[config.mk]
export PLATFORM = asap7
export DESIGN_NAME = writeback_stage
export DESIGN_NICKNAME = d
export VERILOG_FILES = /design/src/rtl/writeback_stage.sv
export SDC_FILE = /design/constraint.sdc
export NUM_CORES = 1
export LEC_CHECK = 0
export ABC_AREA = 1
export BUFFER_PORTS_ARGS = -buffer_cell BUFx3_ASAP7_75t_R
export CAP_MARGIN = 0
export CORE_AREA = 1 1 11.5 14.2
export CORNER = TC
export CTS_CLUSTER_DIAMETER = 8
export DETAILED_ROUTE_END_ITERATION = 6
export DIE_AREA = 0 0 12.5 15.2
export PLACE_DENSITY = 0.82
export SYNTH_ARGS = -nofsm -noshare
export SYNTH_HDL_FRONTEND = slang
export SYNTH_SLANG_ARGS = --single-unit
[constraint.sdc]
# times in ps, capacitances in fF
create_clock -name clk -period 360 [get_ports clk]
set_clock_uncertainty 10 [all_clocks]
set_input_delay 72 -clock clk [delete_from_list [all_inputs] [get_ports clk]]
set_output_delay 72 -clock clk [all_outputs]
set_load 0.5 [all_outputs]
[src/rtl/writeback_stage.sv]
// Writeback stage: retires ALU, PC+4 and load results into the register bank, one instruction per two cycles.
// Optional macro WB_MISALIGN_TRAP_EN enables misaligned-load detection (error pulse, write suppressed).
module writeback_stage (
    input  logic        clk,
    input  logic        reset,
    input  logic        in_valid,
    output logic        in_ready,
    input  logic [4:0]  in_rd_addr,
    input  logic        in_rd_we,
    input  logic [1:0]  in_wb_sel,
    input  logic [31:0] in_alu_result,
    input  logic [31:0] in_pc,
    input  logic [2:0]  in_funct3,
    input  logic [1:0]  in_addr_lo,
    input  logic        mem_rsp_valid,
    input  logic [31:0] mem_rsp_data,
    output logic [4:0]  rd_addr,
    output logic        rd_we,
    output logic [31:0] rd_data_from_wb,
    output logic        busy,
    output logic        misalign_err
);

    typedef enum logic [1:0] {
        IDLE     = 2'd0,
        WAIT_MEM = 2'd1,
        WRITE    = 2'd2
    } state_t;

    localparam logic [1:0] SEL_ALU  = 2'b00;
    localparam logic [1:0] SEL_LOAD = 2'b01;
    localparam logic [1:0] SEL_PC4  = 2'b10;
    localparam logic [1:0] SEL_NONE = 2'b11;

    state_t      state;
    state_t      state_next;

    logic [4:0]  cap_rd;
    logic        cap_we;
    logic [2:0]  cap_funct3;
    logic [1:0]  cap_addr_lo;

    logic [4:0]  rd_addr_q;
    logic        rd_we_q;
    logic [31:0] rd_data_q;

    logic        accept;
    logic        rsp_take;
    logic [31:0] nonload_result;
    logic        nonload_we;
    logic [7:0]  load_byte;
    logic [15:0] load_half;
    logic [31:0] load_data;
    logic        load_misaligned;
    logic        load_we;

    assign accept   = in_valid && (state == IDLE);
    assign rsp_take = mem_rsp_valid && (state == WAIT_MEM);

    assign in_ready        = (state == IDLE);
    assign busy            = (state != IDLE);
    assign rd_addr         = rd_addr_q;
    assign rd_we           = rd_we_q;
    assign rd_data_from_wb = rd_data_q;

    always_comb begin
        state_next = state;
        case (state)
            IDLE: begin
                if (in_valid) begin
                    state_next = (in_wb_sel == SEL_LOAD) ? WAIT_MEM : WRITE;
                end
            end
            WAIT_MEM: begin
                if (mem_rsp_valid) begin
                    state_next = WRITE;
                end
            end
            WRITE:   state_next = IDLE;
            default: state_next = IDLE;
        endcase
    end

    // Register writes to x0, instructions without a destination and the "none" source all retire silently.
    always_comb begin
        nonload_result = in_alu_result;
        if (in_wb_sel == SEL_PC4) begin
            nonload_result = in_pc + 32'd4;
        end
        nonload_we = in_rd_we && (in_rd_addr != 5'd0) && (in_wb_sel != SEL_NONE);
    end

    always_comb begin
        load_byte = mem_rsp_data[7:0];
        case (cap_addr_lo)
            2'd0: load_byte = mem_rsp_data[7:0];
            2'd1: load_byte = mem_rsp_data[15:8];
            2'd2: load_byte = mem_rsp_data[23:16];
            2'd3: load_byte = mem_rsp_data[31:24];
            default: load_byte = mem_rsp_data[7:0];
        endcase
        load_half = cap_addr_lo[1] ? mem_rsp_data[31:16] : mem_rsp_data[15:0];

        load_data = mem_rsp_data;
        case (cap_funct3)
            3'b000:  load_data = {{24{load_byte[7]}}, load_byte};
            3'b100:  load_data = {24'd0, load_byte};
            3'b001:  load_data = {{16{load_half[15]}}, load_half};
            3'b101:  load_data = {16'd0, load_half};
            default: load_data = mem_rsp_data;
        endcase
    end

`ifdef WB_MISALIGN_TRAP_EN
    // Only halfword and word loads can be misaligned; unknown funct3 values behave as word loads without trapping.
    always_comb begin
        load_misaligned = 1'b0;
        case (cap_funct3)
            3'b001, 3'b101: load_misaligned = cap_addr_lo[0];
            3'b010:         load_misaligned = (cap_addr_lo != 2'd0);
            default:        load_misaligned = 1'b0;
        endcase
    end
`else
    assign load_misaligned = 1'b0;
`endif

    assign load_we = cap_we && (cap_rd != 5'd0) && !load_misaligned;

    always_ff @(posedge clk or negedge reset) begin
        if (!reset) begin
            state <= IDLE;
        end else begin
            state <= state_next;
        end
    end

    // Outputs are loaded only on entry to WRITE, so they hold their last values through IDLE and WAIT_MEM.
    always_ff @(posedge clk or negedge reset) begin
        if (!reset) begin
            cap_rd      <= 5'd0;
            cap_we      <= 1'b0;
            cap_funct3  <= 3'd0;
            cap_addr_lo <= 2'd0;
            rd_addr_q   <= 5'd0;
            rd_we_q     <= 1'b0;
            rd_data_q   <= 32'd0;
        end else begin
            rd_we_q <= 1'b0;
            if (accept) begin
                cap_rd      <= in_rd_addr;
                cap_we      <= in_rd_we;
                cap_funct3  <= in_funct3;
                cap_addr_lo <= in_addr_lo;
                if (in_wb_sel != SEL_LOAD) begin
                    rd_addr_q <= in_rd_addr;
                    rd_data_q <= nonload_result;
                    rd_we_q   <= nonload_we;
                end
            end
            if (rsp_take) begin
                rd_addr_q <= cap_rd;
                rd_data_q <= load_data;
                rd_we_q   <= load_we;
            end
        end
    end

`ifdef WB_MISALIGN_TRAP_EN
    logic misalign_q;

    always_ff @(posedge clk or negedge reset) begin
        if (!reset) begin
            misalign_q <= 1'b0;
        end else begin
            misalign_q <= rsp_take && load_misaligned;
        end
    end

    assign misalign_err = misalign_q;
`else
    assign misalign_err = 1'b0;
`endif

endmodule

==> results of run 1 <==
## area by class of cell
cell class | instances | area share
timing repair buffer | 165 | 0.161
clock buffer | 5 | 0.00562
tap | 96 | 0.0308
inverter | 90 | 0.0440
tie | 52 | 0.0251
sequential | 51 | 0.213
multi-input combinational | 461 | 0.515
clock inverter | 3 | 0.00530
## flip-flops by register name (all words and copies together), names as in the netlist
| name | cells |
|---|---|
| rd_we | 1 |
| rd_addr | 5 |
| cap_we | 1 |
| rd_data_from_wb | 32 |
| state | 2 |
| cap_funct3 | 3 |
| cap_addr_lo | 2 |
| cap_rd | 5 |
## power groups by stage
stage	Combinational [mW]	Clock (mW)	Sequential (mW)
after floorplan	0.267	0	0.239
after global placement	0.381	0	0.246
after detailed placement	0.385	0	0.246
after CTS	0.387	0.0913	0.241
after global routing	0.404	0.0958	0.244
final	0.387	0.0913	0.241
## synthesized netlist by cell type (all sizes together)
cell / count
OR5: 1
DFFASRHQN: 51
AND2: 24
OA21: 19
XNOR2: 9
AND3: 11
NOR2: 84
AO32: 5
AO21: 60
BUF: 30
OR3: 25
OAI21: 46
INV: 90
TIEHI: 1
TIELO: 1
NAND3: 11
AO22: 7
AOI21: 37
OAI22: 3
AND4: 3
AOI221: 4
AOI22: 13
OR2: 5
XOR2: 1
NAND2: 93
## metal layers
| layer | routed length (microns) | track usage | vias up |
|---|---|---|---|
| M5 | 114 | 0.0470 | 0 |
| M7 | 0 | 0 | - |
| M3 | 1020 | 0.280 | 482 |
| M6 | 0 | 0 | 0 |
| M2 | 560 | 0.244 | 3273 |
| M4 | 238 | 0.0309 | 88 |
| M1 | - | - | 2402 |
## placed cells by master (no fill, tap or decap), types with 7 or more instances in the layout
cell type	synthesis	routed
AOI21x1	37	37
OAI21x1	46	46
AND2x2	23	23
AOI22x1	13	13
AO21x1	60	60
OR3x1	25	25
DFFASRHQNx1	51	51
AND3x1	11	11
NOR2x1	83	83
XNOR2x2	9	9
BUFx3	1	162
OA21x2	19	19
TIEHIx1	1	51
NAND3x1	11	11
NAND2x1	90	90
AO22x1	7	7
INVx1	88	88
## kinds of logic after synthesis
family	count (synthesis)
DFF	51
xor gates and xnor gates	10
other	2
AOI/OAI and AO/OA	194
and+or+nand+nor	257
buffers and inverters	120
## stage by stage
step / hold slack [ps] / instance area, sq um
floorplan: 40.8 / 75.2
global placement: 53.3 / 89.8
detailed placement: 53.7 / 89.8
CTS: 17.0 / 90.8
global route: 15.8 / 90.8
finish: 13.4 / 90.8
## worst max-delay path: stages (launching register included)
cell and delay, ps:
DFFASRHQNx1 71, AND2x4 33, NAND2x2 20, NOR2x2 16, INVx2 12, NAND2x2 40
INVx4 40, AOI22x1 25, OA21x2 25
## path summary, 6_finish.rpt
kind	to	cells past startpoint	slack (ps)	start
worst max-delay path	rd_addr[3]	8	46	state[1]
worst min-delay path	rd_addr[2]	1	13	reset
worst max register to register	rd_addr[3]	8	46	state[1]
worst min register to register	rd_addr[1]	1	53	rd_addr[1]
max in group asynchronous	rd_data_from_wb[27]	1	280	reset
min in group clk	cap_rd[2]	2	17	in_rd_addr[2]
==> results.cfg, run 1 <==
[detailed_routing]
dr.pass1.iters = 4
vias_per_cell = 6.77
remaining_drc_errors = 0
wl_mm = 1.94
vias = 6245
drt_iter0_markers = 129
ant_nets = 0
wl_per_cell_microns = 2.10

[layout]
drive_gt1_frac = 0.287
fin_util = 0.672
final.fill_count = 753
multi_input_comb_area_sq_um = 46.8
area_delta_synth_final_pct = 24.4
nets = 939
n_antenna_cell = 0
regArea_sq_um = 19.3
fin_cells = 923

[pwr]
switching_share = 0.413
power_density_nw_per_um2 = 7930
peakVddDrop_v = 0.00442
p_clk_frac = 0.127
finalPower_uw = 719
power_switching_uw = 297
seqPwrFrac = 0.335
power_frac_comb = 0.538
leakage_nw = 64.2
p_int_uw = 422

[synth]
yosys_warnings = 1
ys_seq_elements = 51
yosysUniqueCellTypes = 34
syn_inst = 634
ys_seq_area_frac = 0.265
synthSimpleGateAreaFrac = 0.324
yosysTopAreaCell = DFFASRHQNx1
synthAdderAreaFrac = 0
synth_xor_area_frac = 0.0220
synthesis.area_sq_um = 73.0
yosysTopAreaCellShare = 0.265
yosys-top-cells-area = DFFASRHQNx1, NAND2x1, NOR2x1
synth-compound-area-share = 0.295
avgSynthCellArea_sq_um = 0.115
synth_comb_area_leader = simple AND/OR/NAND/NOR gates

[timing]
drv_slew = 0
min_period_ps = 314
fin_ws_ps = 45.7
period_share = 0.873
rsz0062_at_grt = no
setup_viol = 0
fmax_mhz = 3180
relSlewSlack = 0.443
tightestPinTransition_ps = 178
tns_ps = 0
hold_viol = 0

[critical_path]
worstSetupPathType = reg -> reg
cp-start-kind = register
path_max_fanout = 16
critPathRequiredTime_ps = 399
critPathCaptureType = register
arrival_ps = 354

[die]
die-area_sq_um = 190
ios = 154
start_util = 0.540
design.core.area_sq_um = 135
fp.dieH_microns = 15.2
fp-row-count = 48
die_x_microns = 12.5

[global_route]
grt_pass1_wl_mm = 2.97
first_global_vias = 6111
overflow = 0
grt_max_degree = 52
gr-usage-all-layers = 0.125

[clock_network]
cts_buffer_depth = 2
cts_resized = 0
cts_setup_buffers = 0
htree_levels = 2
cts-root-buf = BUFx4
cts_tree = done
clk_pin_slew_ps = 33
cts_buffers = 5
cts_hold_buf = 0
cts.sinks = 51
insertion_delay_ps = 62

[outcome]
status = complete, no violations

[place]
place_ws_ps = 42.3
hpwl_mm = 1.65
dp_cells = 915
place_congestion = 0.626
port_buffers = 152

[flow_run]
drv_cap = 0

[min_path]
hp-class = in -> async
(Power assumes the default switching activity.)
==> run 2, diff against run 1 <==
==> constraint.sdc (replaced) <==
# times in ps, capacitances in fF
create_clock -name clk -period 360 [get_ports clk]
set_clock_uncertainty 10 [all_clocks]
set_input_delay 54 -clock clk [delete_from_list [all_inputs] [get_ports clk]]
set_output_delay 54 -clock clk [all_outputs]
set_load 0.5 [all_outputs]
==> run 2 against run 1 <==
Compared with the run above: die area did not move; clock-buffer cell count did not move; total power rose by 0.29%; maximum frequency rose by 0.69%; sequential share of layout area barely moved; final cell count rose by 0.33%; clock power fell by 0.4%; critical path depth rose by 1; wire length rose by 1.6%; flip-flop and latch count did not move; worst hold slack got worse by 12 ps.
==> results.cfg, run 2 (synthesis gave the netlist of run 1 again) <==
[flow_run]
drv_cap = 0

[layout]
final_common_cell = BUFx3
area_delta_synth_final_pct = 24.6
n_antenna_cell = 0
regArea_sq_um = 19.3
final.fill_count = 752
fin_util = 0.673
nets = 942
drive_gt1_frac = 0.289
final_cell_mix = BUFx3, NAND2x1, INVx1, NOR2x1, AO21x1
largest_reg_flops = 32
multi_input_comb_area_sq_um = 46.8

[critical_path]
arrival_ps = 347
critPathRequiredTime_ps = 395
timing.rr.end = rd_data_from_wb[8]
r2r_setup_slack_ps = 48
critPathCaptureType = register
timing.critical_path.from = state[1]
cp-start-kind = register
r2r_start = state[1]
crit_end = rd_data_from_wb[8]
r2r_cells = 9
worstSetupPathType = reg -> reg
path_max_fanout = 15

[die]
ios = 154
fp.dieH_microns = 15.2
die_x_microns = 12.5
design.core.area_sq_um = 135
die-area_sq_um = 190
start_util = 0.540
fp-row-count = 48

[clock_network]
cts_tree = done
cts-root-buf = BUFx4
cts.sinks = 51
htree_levels = 2
cts_buffer_depth = 2
cts_buffers = 5
cts_resized = 0
cts_hold_buf = 1
clk_pin_slew_ps = 33
cts_setup_buffers = 0
insertion_delay_ps = 61

[detailed_routing]
wl_per_cell_microns = 2.13
ant_nets = 0
vias_per_cell = 6.82
vias = 6315
wl_mm = 1.97
drt_iter0_markers = 189
remaining_drc_errors = 0
dr.pass1.iters = 4

[global_route]
gr-usage-all-layers = 0.128
grt_pass1_wl_mm = 3.07
first_global_vias = 6158
overflow = 0
grt_max_degree = 52

[place]
place_congestion = 0.655
hpwl_mm = 1.67
port_buffers = 152
place_ws_ps = 50.3

[timing]
min_period_ps = 312
tightestPinTransition_ps = 191
fin_ws_ps = 47.9
drv_slew = 0
fmax_mhz = 3200
hold_viol = 0
relSlewSlack = 0.402
rsz0062_at_grt = no
setup_viol = 0
tns_ps = 0
period_share = 0.867

[pwr]
power_density_nw_per_um2 = 7940
leakage_nw = 64.2
peakVddDrop_v = 0.00433

[outcome]
status = complete, no violations

[min_path]
hp-class = in -> async
run 2: cell types whose count changed in the layout (fill, tap and decap cells not counted), sizes merged:
cell  change
BUF       +3
run 2: worst min-delay path by stage:
| stage | endpoint | cells after the start |
|---|---|---|
| final | cap_rd[2] | 1 |
| after global placement | rd_addr[1] | 1 |
| after detailed placement | rd_addr[0] | 1 |
| after floorplan | cap_addr_lo[0] | 0 |
| after global routing | rd_data_from_wb[23] | 3 |
| after CTS | cap_rd[3] | 2 |
run 2: per-stage QoR:
| step | power (mW) | instance area (sq um) | hold slack, ps | std cells |
|---|---|---|---|---|
| floorplan | 0.505 | 75.2 | 22.8 | 684 |
| detailed placement | 0.633 | 89.6 | 53.7 | 914 |
| global placement | 0.627 | 89.6 | 53.2 | 914 |
| finish | 0.722 | 90.9 | 1.41 | 926 |
| CTS | 0.719 | 90.7 | 0.331 | 923 |
| global route | 0.745 | 90.9 | 0.0190 | 926 |
run 2: layer usage:
metal	track usage	wire length [microns]	up-vias
M7	0	0	-
M6	0	0	0
M5	0.0384	95	0
M4	0.0281	267	90
M3	0.291	1060	537
M2	0.258	540	3280
M1	-	-	2408
run 2: where the power goes:
part,switching (mW),total [mW],internal (mW)
combinational,0.208,0.388,0.181
clock,0.0608,0.0909,0.0301
sequential,0.0312,0.242,0.211
total,0.299,0.722,0.422
run 2: area by class of cell:
class	count	share of cell area
Multi-Input combinational cell	461	0.514
Sequential cell	51	0.213
Timing Repair Buffer	168	0.162
Inverter	90	0.0439
Tap cell	96	0.0308
Tie cell	52	0.0250
Clock buffer	5	0.00561
Clock inverter	3	0.00529
run 2: worst max-delay path: stages (launching register included):
cell and delay, ps:
DFFASRHQNx1 70, AND2x4 32, NAND2x2 20, NOR2x2 15, INVx2 12, NAND2x2 37, BUFx6f 40, NOR2x1 18
AOI21x1 14, AND2x2 21
==> run 3, diff against run 2 <==
- CTS_BUF_LIST: default -> BUFx8_ASAP7_75t_R BUFx16f_ASAP7_75t_R
==> run 3 against run 2 <==
Compared with the run above: clock-buffer cell count is the same; combinational power about the same; core utilization is 0.054 points higher; global-route usage barely moved; worst hold slack better by 11 ps; critical path depth unchanged; total power grew 3.3%; highest routed layer unchanged.
==> results.cfg, run 3 (synthesis gave the netlist of run 1 again) <==
[clock_network]
htree_levels = 2
cts.sinks = 51
cts_buffer_depth = 2
cts_tree = done
insertion_delay_ps = 51
cts_hold_buf = 0
cts_buffers = 5
cts-root-buf = BUFx8
clk_pin_slew_ps = 21
cts_resized = 0
cts_setup_buffers = 0

[layout]
n_antenna_cell = 0
final_common_cell = BUFx3
largest_reg_flops = 32
final_cell_mix = BUFx3, NAND2x1, INVx1, NOR2x1, AO21x1
fin_cells = 922
final.fill_count = 753
area_delta_synth_final_pct = 24.7
drive_gt1_frac = 0.286
nets = 938

[timing]
period_share = 0.856
setup_viol = 0
tns_ps = 0
tightestPinTransition_ps = 197
relSlewSlack = 0.385
hold_viol = 0
min_period_ps = 308
drv_slew = 0
fin_ws_ps = 51.7
rsz0062_at_grt = no
fmax_mhz = 3240

[critical_path]
worstSetupPathType = reg -> reg
cp_top_family = simple AND/OR/NAND/NOR gates
critPathRequiredTime_ps = 385
critPathBufInv = 2
arrival_ps = 333
critPathCaptureType = register
critical_path.cell_chain = AND2x4, NAND2x2, NOR2x2, INVx2, NAND2x2, BUFx6f, NOR2x1, AOI21x1, AND2x2
critPathMaxStageDelay_ps = 67
path_max_fanout = 15
slowest_stage = DFFASRHQNx1
cp-start-kind = register
crit_top_cell = NAND2x2

[die]
fp.dieH_microns = 15.2
design.core.area_sq_um = 135
die-area_sq_um = 190
start_util = 0.540
die_x_microns = 12.5
ios = 154
fp-row-count = 48

[detailed_routing]
remaining_drc_errors = 0
vias_per_cell = 6.84
vias = 6304
wl_mm = 1.97
drt_iter0_markers = 165
ant_nets = 0
dr.pass1.iters = 4
wl_per_cell_microns = 2.13

[global_route]
first_global_vias = 6154
gr-usage-all-layers = 0.128
grt_max_degree = 52
overflow = 0
grt_pass1_wl_mm = 3.06

[pwr]
peakVddDrop_v = 0.00407
power_density_nw_per_um2 = 8190
leakage_nw = 64.5
finalPower_uw = 745

[place]
place_ws_ps = 50.3
place_congestion = 0.655
hpwl_mm = 1.67
port_buffers = 152
dp_cells = 914

[flow_run]
drv_cap = 0

[min_path]
hp-class = in -> async

[outcome]
status = complete, no violations
[run 3: changes by cell type in the layout (fill, tap and decap cells not counted)]
| cell | delta |
|---|---|
| BUFx2 | -4 |
| BUFx4 | -5 |
| BUFx8 | +5 |
[run 3: power by group]
group	total, mW	switching, mW	internal [mW]
sequential	0.243	0.0311	0.212
clock	0.115	0.0625	0.0522
combinational	0.388	0.207	0.180
total	0.745	0.301	0.445
[run 3: per-layer routing]
metal / global-route usage / vias to the layer above / wire length, microns
M1: - / 2400 / -
M2: 0.257 / 3281 / 546
M3: 0.290 / 528 / 1060
M4: 0.0281 / 95 / 264
M5: 0.0390 / 0 / 96
M6: 0 / 0 / 0
M7: 0 / - / 0
[run 3: per-stage QoR]
| stage | area (sq um) | utilization | hold slack, ps |
|---|---|---|---|
| finish | 91.0 | 0.674 | 12.1 |
| global route | 91.0 | 0.674 | 12.9 |
| CTS | 91.0 | 0.674 | 13.2 |
| detailed placement | 89.6 | 0.664 | 53.7 |
| global placement | 89.6 | 0.664 | 53.2 |
| floorplan | 75.2 | - | 22.8 |
[run 3: final timing paths]
path	to	slack [ps]	depth (start not counted)	start
worst max-delay path	rd_data_from_wb[8]	52	9	state[1]
worst min-delay path	cap_rd[2]	12	1	reset
worst max register to register	rd_data_from_wb[8]	52	9	state[1]
worst min register to register	rd_addr[0]	53	1	rd_addr[0]
max in group asynchronous	rd_data_from_wb[29]	286	1	reset
min in group clk	cap_rd[2]	12	2	in_rd_addr[2]
[run 3: worst reg2reg max path, stage delays in order, from the launching register on]
cell and delay (ps):
DFFASRHQNx1 67, AND2x4 32, NAND2x2 20, NOR2x2 15
INVx2 12, NAND2x2 37, BUFx6f 42, NOR2x1 19
AOI21x1 14, AND2x2 21
[run 3: layout make-up]
class / count / area, sq um / area share
well taps: 96 / 2.80 / 0.0308
clock buffers: 5 / 0.875 / 0.00961
clock inverters: 3 / 0.481 / 0.00529
tie cells: 52 / 2.27 / 0.0250
multi-input cells: 461 / 46.8 / 0.514
repair buffers: 164 / 14.5 / 0.159
flip-flops and latches: 51 / 19.3 / 0.212
inverters: 90 / 3.99 / 0.0439
